--- config.mk ---
export PLATFORM = ihp-sg13g2
export DESIGN_NAME = wptr_full_gen
export DESIGN_NICKNAME = d
export VERILOG_FILES = /design/src/rtl/wptr_full_gen.sv
export SDC_FILE = /design/constraint.sdc
export NUM_CORES = 1
export LEC_CHECK = 0
export BUFFER_PORTS_ARGS = -buffer_cell sg13g2_buf_2
export CAP_MARGIN = 20
export CORE_MARGIN = 22
export CORE_UTILIZATION = 51
export CTS_BUF_LIST = sg13g2_buf_4 sg13g2_buf_8
export CTS_CLUSTER_SIZE = 5
export DETAILED_ROUTE_END_ITERATION = 10
export PLACE_DENSITY = 0.87
export SLEW_MARGIN = 25
export SYNTH_ARGS = -nofsm -noshare
export SYNTH_HDL_FRONTEND = slang
export SYNTH_SLANG_ARGS = --single-unit
--- constraint.sdc ---
create_clock -name w_clk -period 1.5 [get_ports w_clk]
set_input_delay 0.3 -clock w_clk [delete_from_list [all_inputs] [get_ports w_clk]]
set_output_delay 0.3 -clock w_clk [all_outputs]
set_load 0.005 [all_outputs]
--- src/rtl/wptr_full_gen.sv ---
// wptr_full_gen
//   Write-domain half of an asynchronous FIFO. Keeps the binary and Gray write
//   pointers and brings the read-domain Gray pointer into w_clk through a
//   two-flop synchroniser. From these it produces registered full, almost_full,
//   fill level and overflow indications. Single clock domain (w_clk).
//
// Ports
//   w_clk        in   write clock
//   w_rst        in   asynchronous reset, active-high
//   w_en         in   write request from the producer
//   r_ptr_gray   in   read pointer, Gray coded, from the r_clk domain (async)
//   w_ptr        out  binary write pointer; [PTR_WIDTH-1:0] is the RAM address
//   w_ptr_gray   out  registered Gray write pointer for the read-side synchroniser
//   full         out  FIFO full, registered
//   almost_full  out  level >= AF_THRESH, registered
//   w_level      out  occupied entries as seen from the write domain (0..DEPTH)
//   w_ack        out  write accepted this cycle (w_en && !full), combinational
//   overflow     out  one-cycle pulse, registered: a write was attempted while full
//
// Handshake: w_en is a request with no hold requirement; a write happens on the
// rising edge of w_clk for which w_ack is high. A write seen while full is
// dropped and reported on overflow in the following cycle.

module wptr_full_gen #(
  parameter int PTR_WIDTH = 3,
  parameter int DEPTH     = 8,
  parameter int AF_THRESH = 6
) (
  input  logic                 w_clk,
  input  logic                 w_rst,
  input  logic                 w_en,
  input  logic [PTR_WIDTH:0]   r_ptr_gray,
  output logic [PTR_WIDTH:0]   w_ptr,
  output logic [PTR_WIDTH:0]   w_ptr_gray,
  output logic                 full,
  output logic                 almost_full,
  output logic [PTR_WIDTH:0]   w_level,
  output logic                 w_ack,
  output logic                 overflow
);

  localparam int              P      = PTR_WIDTH;
  localparam logic [P:0]      AF_LVL = (P + 1)'(AF_THRESH);
  localparam logic [P:0]      PTR_ONE = (P + 1)'(1);

  if (PTR_WIDTH < 2) begin : g_bad_width
    $error("wptr_full_gen: PTR_WIDTH must be at least 2");
  end
  if (DEPTH != (1 << PTR_WIDTH)) begin : g_bad_depth
    $error("wptr_full_gen: DEPTH must equal 2**PTR_WIDTH");
  end
  if (AF_THRESH < 1 || AF_THRESH > DEPTH) begin : g_bad_thresh
    $error("wptr_full_gen: AF_THRESH must be in 1..DEPTH");
  end

  logic [P:0] w_ptr_q, w_ptr_d;
  logic [P:0] gray_q, gray_d;
  logic [P:0] rq1_q, rq2_q;
  logic [P:0] r_bin_sync;
  logic [P:0] level_q, level_d;
  logic       full_q, full_d;
  logic       af_q, af_d;
  logic       ovf_q, ovf_d;

  // Writes are refused while full, so the pointers cannot overrun the reader.
  assign w_ack = w_en & ~full_q;

  // Gray to binary: bit i of the binary value is the XOR of all Gray bits >= i.
  always_comb begin
    r_bin_sync = '0;
    for (int i = 0; i <= P; i++) begin
      r_bin_sync[i] = ^(rq2_q >> i);
    end
  end

  always_comb begin
    w_ptr_d = w_ptr_q;
    if (w_ack) begin
      w_ptr_d = w_ptr_q + PTR_ONE;
    end
    gray_d  = w_ptr_d ^ (w_ptr_d >> 1);
    // Full when the next write pointer has lapped the synchronised read
    // pointer once: in Gray code that is the top two bits inverted and the
    // remaining bits equal.
    full_d  = (gray_d == {~rq2_q[P:P-1], rq2_q[P-2:0]});
    // Level uses the already-synchronised read pointer, so it can only
    // overstate occupancy, never understate it.
    level_d = w_ptr_d - r_bin_sync;
    af_d    = (level_d >= AF_LVL);
    ovf_d   = w_en & full_q;
  end

  always_ff @(posedge w_clk or posedge w_rst) begin
    if (w_rst) begin
      w_ptr_q <= '0;
      gray_q  <= '0;
      rq1_q   <= '0;
      rq2_q   <= '0;
      full_q  <= 1'b0;
      af_q    <= 1'b0;
      level_q <= '0;
      ovf_q   <= 1'b0;
    end else begin
      w_ptr_q <= w_ptr_d;
      gray_q  <= gray_d;
      // Plain two-flop synchroniser; nothing may sit between rq1 and rq2.
      rq1_q   <= r_ptr_gray;
      rq2_q   <= rq1_q;
      full_q  <= full_d;
      af_q    <= af_d;
      level_q <= level_d;
      ovf_q   <= ovf_d;
    end
  end

  assign w_ptr       = w_ptr_q;
  assign w_ptr_gray  = gray_q;
  assign full        = full_q;
  assign almost_full = af_q;
  assign w_level     = level_q;
  assign overflow    = ovf_q;

endmodule

==> results.md, run 1 <==
* Max-fanout violation count at 0
* TritonRoute pass-1 iters at 4
* Critical path class: flip-flop to flip-flop
* End of the worst register-to-register path: w_level[3]
* Via-to-Cell Ratio at 6.25
* Area of the multi-input gates at 1010 um^2
* Antenna violations before repair at 0
* Clock skew at 5.83 ps
* Distinct cells, synth at 26
* Nets at 184
* Synthesized flop and latch total at 22
* # fillers at 221
* Pwr Density at 942 nW/um^2
* Max clock buf depth at 2
* Clock-pin transition on the worst setup and hold timing paths at 50 ps
* WHS Endpoint: rq1_q[0]
* Top-area cell type share of the netlist area at 0.477
* Yosys warns at 1
* Max_slew headroom at 0.913
* CTS Hold Bufs at 0
* Initial core utilization at 0.531
* CTS root buf: buf_4
* Number of global-route vias before repair at 1014
* Die W at 111 um
* Reg2Reg Setup Slack at 90 ps
* Period minus WS final at 1410 ps
* Worst hold stages at 1
* Total Wirelength at 4.12 mm
* CTS Sinks at 22
* Fin crit share at 0.943
* LEAKAGE at 120 nW
* GRT Overall Usage at 0.0486
* Status: complete, no violations
* Antenna Nets Post-Route at 0
* H-tree levels at 2
* Crit path DAT at 1480 ps
* Mean Syn Cell Area at 16.7 um^2
* Initial DRC Count at 66
* Register area share after synthesis at 0.477
* Worst skew pair latency at 190 ps
* Crit-path cells: xor2_1 > xnor2_1 > o21ai_1 > a221oi_1 > buf_2 > mux2_1 > nand3_1 > xnor2_1
* Critical Path RT at 1570 ps
* FP Rows at 17
* Reg2reg start: rq2_q[3]
* Total gr overflow at 0
* CP bufs+invs at 1
* Final setup vio count at 0
* Total chip power at 0.00245 W
* Share of cells above drive strength 1 at 0.192
* FF+latch area at 1080 um^2
* Total core area at 4260 um^2
* CTS Buf Count at 5
* Final hold viol count at 0
* Setup TNS at 0 ps
* Worst path most repeated cell: xnor2_1
* Crit path max-delay family: XOR/XNOR gates
* Hold WS at 192 ps
* ANT cells at 0
* Ports at 23
* Syn Nets at 142
* Min-delay worst type: primary input to flip-flop
* Largest net degree at the start of global routing at 9
* Cells after synthesis at 135
* Worst-Margin Slew at 217 ps
* Drt wl/cell at 23.3 um
* Mapped Area at 2260 um^2
* Die area at 12200 um^2
* FMAX at 707 MHz
* CP Capture Type: flip-flop
* Crit start category: flip-flop
* IO Port Bufs at 22
* FF-to-FF path depth at 8
* Max FO, Critical Path at 7
* Slowest stage delay, CP at 220 ps
* Worst setup margin at 85.1 ps
* DP Wirelength at 3.08 mm
* DR vias at 1107
* Hold path start: r_ptr_gray[0]
* Num tapcells at 0
* Drt drc at 0
* First-pass GRT wire length at 6.53 mm
* Slowest cell on crit path: xor2_1
* CTS tree: done
* Post-synth top area cell: dfrbpq_1
* Worst vdd ir at 7000 uV
* Final number of max-transition violations at 0
* Max Cap Viol at 0
* Post-route core utilization at 0.612
* Pre-CTS WS at -15.2 ps
* Final GP Congestion at 0.524
* Synth area leaders: dfrbpq_1, xnor2_1, o21ai_1, nand3_1, a21oi_1
* Die height at 111 um
* Synthesis-to-layout area growth at 15.2%
area by class of cell:
| class | count | area share |
|---|---|---|
| flip-flops and latches | 22 | 0.414 |
| multi-input cells | 93 | 0.389 |
| repair buffers | 45 | 0.143 |
| clock buffers | 5 | 0.0279 |
| inverters | 10 | 0.0216 |
| clock inverters | 2 | 0.00418 |
worst register-to-register path, stage delays in order, from the launching register on:
cell and delay (ps):
dfrbpq_2 210, xor2_1 220, xnor2_1 160, o21ai_1 100
a221oi_1 150, buf_2 150, mux2_1 170, nand3_1 50
xnor2_1 90
per-layer routing:
layer / up-vias / track usage / wire, um
Metal5: - / 0 / 0
Metal4: 0 / 0.00514 / 365
Metal3: 64 / 0.0696 / 1740
Metal2: 483 / 0.128 / 2010
Metal1: 560 / - / -
stage by stage:
stage	instances	instance area, um^2
6_report	177	2610
3_3_place_gp	163	2460
2_1_floorplan	135	2260
3_5_place_dp	163	2460
4_1_cts	172	2560
5_1_grt	177	2610
how the worst max path moves through the flow:
| stage | startpoint | endpoint | slack, ps | cells after the start |
|---|---|---|---|---|
| 2_1_floorplan | w_en | almost_full | 120 | 10 |
| 3_3_place_gp | rq2_q[3] | almost_full | 60 | 8 |
| 3_5_place_dp | w_en | almost_full | -20 | 10 |
| 4_1_cts | rq2_q[3] | w_level[3] | 20 | 8 |
| 5_1_grt | rq2_q[3] | w_level[3] | -20 | 10 |
| 6_report | rq2_q[3] | w_level[3] | 90 | 8 |
cell usage in the layout, fill, tap and decap left out, types with 5 or more instances in the layout:
master    instances
o21ai_1          13
nand2_1           8
dfrbpq_1         21
a21oi_1           7
inv_1            11
buf_4             5
nand3_1           9
buf_2            25
buf_1            20
xnor2_1          19
kinds of logic after synthesis:
family,Yosys count,share of synthesized area
multiplexers,1,0.00803
XOR/XNOR,22,0.141
AND/OR/NAND/NOR,44,0.182
buffers and inverters,20,0.0770
AO/OA/AOI/OAI,26,0.115
flip-flops,22,0.477
cell usage after synthesis:
library cell / instances
o21ai_1: 13
and4_1: 1
xnor2_1: 19
or3_1: 1
nor2_1: 4
nand2_1: 8
nand2b_1: 2
a21oi_1: 8
buf_2: 4
a21o_1: 2
nand3b_1: 3
nor4_1: 1
dfrbpq_1: 22
xor2_1: 3
inv_2: 1
nand4_1: 4
and2_1: 4
inv_1: 9
nand2b_2: 1
nor2b_1: 2
nor3_1: 4
mux2_1: 1
buf_16: 1
nand3_1: 9
a221oi_1: 3
buf_1: 5
report_power, final:
| group | switching [W] | internal [W] | total (W) |
|---|---|---|---|
| sequential | 0.0000766 | 0.00107 | 0.00115 |
| combinational | 0.000548 | 0.000499 | 0.00105 |
| clock | 0.000131 | 0.000127 | 0.000258 |
registers in the layout, indices dropped and copies added (netlist names):
| register | flops |
|---|---|
| rq2_q | 4 |
| w_ptr | 3 |
| rq1_q | 4 |
| w_level | 4 |
| overflow | 1 |
| w_ptr_gray | 4 |
| full | 1 |
| almost_full | 1 |
what timing repair did:
item | CTS | global route
endpoints found under the setup margin | 2 | 2
pin swaps | 1 | 3
hold endpoints to repair | 0 | 0
gates resized for setup | 0 | 3
setup buffers | 2 | 5
Note: power is estimated with default switching activity, not from simulation.
==> run 2, diff against run 1 <==
GPL_TIMING_DRIVEN = 0   (was default)
==> results.md, run 2 (synthesis gave the netlist of run 1 again) <==
* Status: complete, no violations
* Worst setup margin at 57.0 ps
* Final hold viol count at 0
* DP Wirelength at 3.06 mm
* CTS Buf Count at 5
* Pre-CTS WS at -259 ps
* Ports at 23
* Total core area at 4260 um^2
* Crit-path cells: buf_8 > xor2_1 > buf_2 > nand3b_1 > nand4_1 > a221oi_1 > buf_2 > nor3_2 > o21ai_1 > and4_1
* Critical Path RT at 1570 ps
* Die W at 111 um
* Drt wl/cell at 22.4 um
* WHS Endpoint: rq1_q[0]
* Initial core utilization at 0.531
* Worst-Margin Slew at 234 ps
* CTS tree: done
* H-tree levels at 2
* Sw Ratio at 0.300
* Sequential share of power at 0.461
* Clock skew at 3.80 ps
* Final setup vio count at 0
* Clock-pin transition on the worst setup and hold timing paths at 40 ps
* Hold WS at 193 ps
* DP Area at 2530 um^2
* ANT cells at 0
* CTS Sinks at 22
* Share of cells above drive strength 1 at 0.231
* Period minus WS final at 1440 ps
* Worst path most repeated cell: buf_2
* Most frequent cells in the layout: buf_2, buf_1, dfrbpq_1, xnor2_1, o21ai_1
* Final Non-Filler Cells at 186
* CTS root buf: buf_4
* Drt drc at 0
* Grt peak-use layer: Metal2
* Worst setup path startpoint: rq2_q[2]
* Initial DRC Count at 59
* Clk pwr share at 0.101
* Reg2reg start: rq2_q[2]
* Hold path start: r_ptr_gray[0]
* P_sw at 0.000742 W
* Crit path DAT at 1520 ps
* Reg2Reg Setup Slack at 60 ps
* Nets at 193
* Metal4 Use GR at 0
* GRT Overall Usage at 0.0486
* GR Util Metal2 at 0.137
* Number of global-route vias before repair at 1035
* Worst hold stages at 1
* Global routing Metal3 resource utilization at 0.0670
* Slowest stage delay, CP at 200 ps
* Total gr overflow at 0
* Area of the multi-input gates at 1020 um^2
* Antenna Nets Post-Route at 0
* FMAX at 693 MHz
* Worst vdd ir at 5380 uV
* FF+latch area at 1080 um^2
* Slowest cell on crit path: dfrbpq_2
* IO Port Bufs at 22
* Num tapcells at 0
* DR vias at 1113
* FF-to-FF path depth at 10
* Antenna violations before repair at 0
* CP Capture Type: flip-flop
* # fillers at 221
* Largest net degree at the start of global routing at 9
* Min-delay worst type: primary input to flip-flop
* Total Wirelength at 4.16 mm
* End of the worst register-to-register path: almost_full
* Design area at 2710 um^2
* LEAKAGE at 113 nW
* Die area at 12200 um^2
* Synthesis-to-layout area growth at 19.7%
* Max-fanout violation count at 0
* Max clock buf depth at 2
* Max FO, Critical Path at 7
* First-pass GRT wire length at 6.51 mm
* TritonRoute pass-1 iters at 4
* Final GP Congestion at 0.518
* Max Cap Viol at 0
* FP Rows at 17
* Crit path max-delay family: simple AND/OR/NAND/NOR gates
* # placed instances at 166
* Die height at 111 um
* Most common cell after layout, fill and taps aside: buf_2
* Crit start category: flip-flop
* CP bufs+invs at 3
* Worst skew pair latency at 190 ps
* Final number of max-transition violations at 0
* Max_slew headroom at 0.907
* Fin crit share at 0.962
* Combinational share of power at 0.438
* Critical path class: flip-flop to flip-flop
* Pwr Density at 913 nW/um^2
* Int Power at 0.00173 W
* Via-to-Cell Ratio at 5.98
-- run 2: cell types whose count changed in the layout (fill, tap and decap cells not counted), sizes merged --
cell / change
buf: +9
-- run 2: stage by stage --
| step | utilization | TNS [ps] | total power, W |
|---|---|---|---|
| 6_report | 0.636 | 0 | 0.00247 |
| 5_1_grt | 0.636 | -15.5 | 0.00262 |
| 4_1_cts | 0.634 | 0 | 0.00246 |
| 3_5_place_dp | 0.593 | -594 | 0.00216 |
| 3_3_place_gp | 0.578 | -234 | 0.00209 |
| 2_1_floorplan | - | 0 | 0.00184 |
-- run 2: what timing repair did --
action,in CTS,in global routing
endpoints found under the setup margin,3,3
pin swaps,6,6
setup buffers,9,5
cloned,0,0
hold buffers,0,0
resized for setup,7,4
-- run 2: layout make-up --
| class | instances | share of cell area |
|---|---|---|
| plain buffers | 9 | 0.0268 |
| repair buffers | 45 | 0.144 |
| clock buffers | 5 | 0.0268 |
| inverters | 10 | 0.0221 |
| flip-flops and latches | 22 | 0.399 |
| clock inverters | 2 | 0.00402 |
| multi-input cells | 93 | 0.377 |
-- run 2: power groups by stage --
| stage | sequential, W | combinational [W] | clock [W] |
|---|---|---|---|
| finish | 0.00114 | 0.00108 | 0.000249 |
| global route | 0.00115 | 0.00119 | 0.000277 |
| CTS | 0.00114 | 0.00106 | 0.000258 |
| detailed placement | 0.00115 | 0.00101 | 0 |
| global placement | 0.00114 | 0.000950 | 0 |
| floorplan | 0.00114 | 0.000693 | 0 |
-- run 2: worst max path at each step --
stage / endpoint / depth (start not counted)
after CTS: almost_full / 11
final: almost_full / 10
after global routing: almost_full / 10
after detailed placement: almost_full / 10
after floorplan: almost_full / 10
after global placement: almost_full / 11
-- run 2: worst reg2reg max path: stages, from the launching register on --
cell,delay [ps]
dfrbpq_2,200
buf_8,70
xor2_1,170
buf_2,130
nand3b_1,70
nand4_1,100
a221oi_1,110
buf_2,150
nor3_2,50
o21ai_1,110
and4_1,170
-- run 2: metal layers --
layer / up-vias / routed length, um
Metal1: 575 / -
Metal5: - / 0
Metal2: 483 / 2250
Metal4: 0 / 230
Metal3: 55 / 1680
==> run 3, diff against run 2 <==
CELL_PAD_IN_SITES_DETAIL_PLACEMENT = 0   (was default)
CELL_PAD_IN_SITES_GLOBAL_PLACEMENT = 1   (was default)
CORE_UTILIZATION = 41   (was 51)
==> results.md, run 3 (synthesis gave the netlist of run 1 again) <==
* Min-delay worst type: primary input to flip-flop
* Most frequent cells in the layout: buf_1, buf_2, dfrbpq_1, xnor2_1, o21ai_1
* Drt wl/cell at 22.6 um
* Die W at 118 um
* Status: complete, no violations
* Pwr Density at 902 nW/um^2
* FF-to-FF path depth at 10
* Final number of max-transition violations at 0
* # placed instances at 166
* Max Cap Viol at 0
* Ports at 23
* Final Non-Filler Cells at 195
* Fin crit share at 0.984
* First-pass GRT wire length at 7.30 mm
* WHS Endpoint: rq1_q[0]
* GRT Overall Usage at 0.0471
* Worst-Margin Slew at 244 ps
* LEAKAGE at 175 nW
* Max-fanout violation count at 0
* Worst hold stages at 1
* Initial core utilization at 0.426
* Post-route core utilization at 0.524
* Final setup vio count at 0
* Drt drc at 0
* TritonRoute pass-1 iters at 4
* Clock skew at 5.41 ps
* RSZ-0062 raised after global routing: true
* DP Wirelength at 3.18 mm
* Grt peak-use layer: Metal2
* Largest net degree at the start of global routing at 9
* Max FO, Critical Path at 7
* Num tapcells at 0
* Critical Path RT at 1570 ps
* Number of global-route vias before repair at 1202
* Total core area at 5310 um^2
* CTS Sinks at 22
* IO Port Bufs at 22
* Total Wirelength at 4.40 mm
* CTS Hold Bufs at 0
* Synthesis-to-layout area growth at 23.1%
* Crit path max-delay family: buffers and inverters
* Die height at 118 um
* GR Util Metal2 at 0.122
* Antenna violations before repair at 0
* Most common cell after layout, fill and taps aside: buf_1
* ANT cells at 0
* DR vias at 1167
* Nets at 202
* End of the worst register-to-register path: w_level[3]
* Crit-path cells: buf_16 > xor2_1 > buf_2 > xnor2_1 > o21ai_1 > a221oi_1 > buf_2 > mux2_1 > nand3_1 > xnor2_1
* Worst vdd ir at 9520 uV
* Max_slew headroom at 0.903
* CP bufs+invs at 3
* Slowest stage delay, CP at 220 ps
* Slowest cell on crit path: dfrbpq_2
* H-tree levels at 2
* CTS root buf: buf_4
* Final hold viol count at 0
* Max clock buf depth at 2
* Total gr overflow at 0
* # fillers at 299
* CTS tree: done
* Initial DRC Count at 114
* Global routing Metal3 resource utilization at 0.0697
* Share of cells above drive strength 1 at 0.210
* Hold path start: r_ptr_gray[0]
* Die area at 14000 um^2
* FMAX at 677 MHz
* Period minus WS final at 1480 ps
* CP Capture Type: flip-flop
* Crit start category: flip-flop
* Antenna Nets Post-Route at 0
* Via-to-Cell Ratio at 5.98
* FP Rows at 19
* Clock-pin transition on the worst setup and hold timing paths at 50 ps
* Critical path class: flip-flop to flip-flop
* Reg2Reg Setup Slack at 20 ps
* Total chip power at 0.00251 W
* Worst skew pair latency at 190 ps
* Reg2reg start: rq2_q[2]
* CTS Buf Count at 5
* Metal4 Use GR at 0.00412
* Crit path DAT at 1540 ps
* Final GP Congestion at 0.512
[run 3: cell types whose count changed in the layout (fill, tap and decap cells not counted)]
cell and delta:
nor3_2 -1, buf_1 +10, buf_2 -1, buf_8 -1
nor3_1 +1, buf_16 +1
[run 3: worst max path at each step]
stage / startpoint / to / depth (start not counted)
after floorplan: w_en / almost_full / 10
after global placement: w_en / almost_full / 10
after detailed placement: rq2_q[2] / almost_full / 10
after CTS: rq2_q[2] / w_level[3] / 12
after global routing: rq2_q[2] / w_level[3] / 10
final: rq2_q[2] / w_level[3] / 10
[run 3: metrics by stage]
stage	hold slack (ps)	setup slack (ps)	TNS, ps	instance area [um^2]
6_report	187	23.9	0	2780
2_1_floorplan	184	123	0	2260
5_1_grt	171	-128	-232	2780
3_3_place_gp	184	-137	-255	2460
4_1_cts	179	1.73	0	2810
3_5_place_dp	185	-293	-678	2530
[run 3: cell type report]
class	count	area [um^2]	area share
flip-flops and latches	22	1080	0.388
repair buffers	54	475	0.171
plain buffers	9	72.6	0.0261
clock buffers	5	72.6	0.0261
multi-input cells	93	1010	0.364
inverters	10	59.9	0.0215
clock inverters	2	10.9	0.00391
[run 3: repair_timing]
action                                  in CTS  in global routing
pin swaps                                    9                  6
setup buffers                               24                  3
gates resized for setup                      5                  5
endpoints found under the setup margin       3                  5
[run 3: where the power goes]
| group | internal (W) | switching, W |
|---|---|---|
| clock | 0.000127 | 0.000134 |
| combinational | 0.000534 | 0.000572 |
| sequential | 0.00107 | 0.0000703 |
| total | 0.00173 | 0.000776 |
[run 3: routing by layer]
layer	wire (um)	vias to the layer above
Metal3	1870	31
Metal2	2320	540
Metal5	0	-
Metal1	-	596
Metal4	209	0
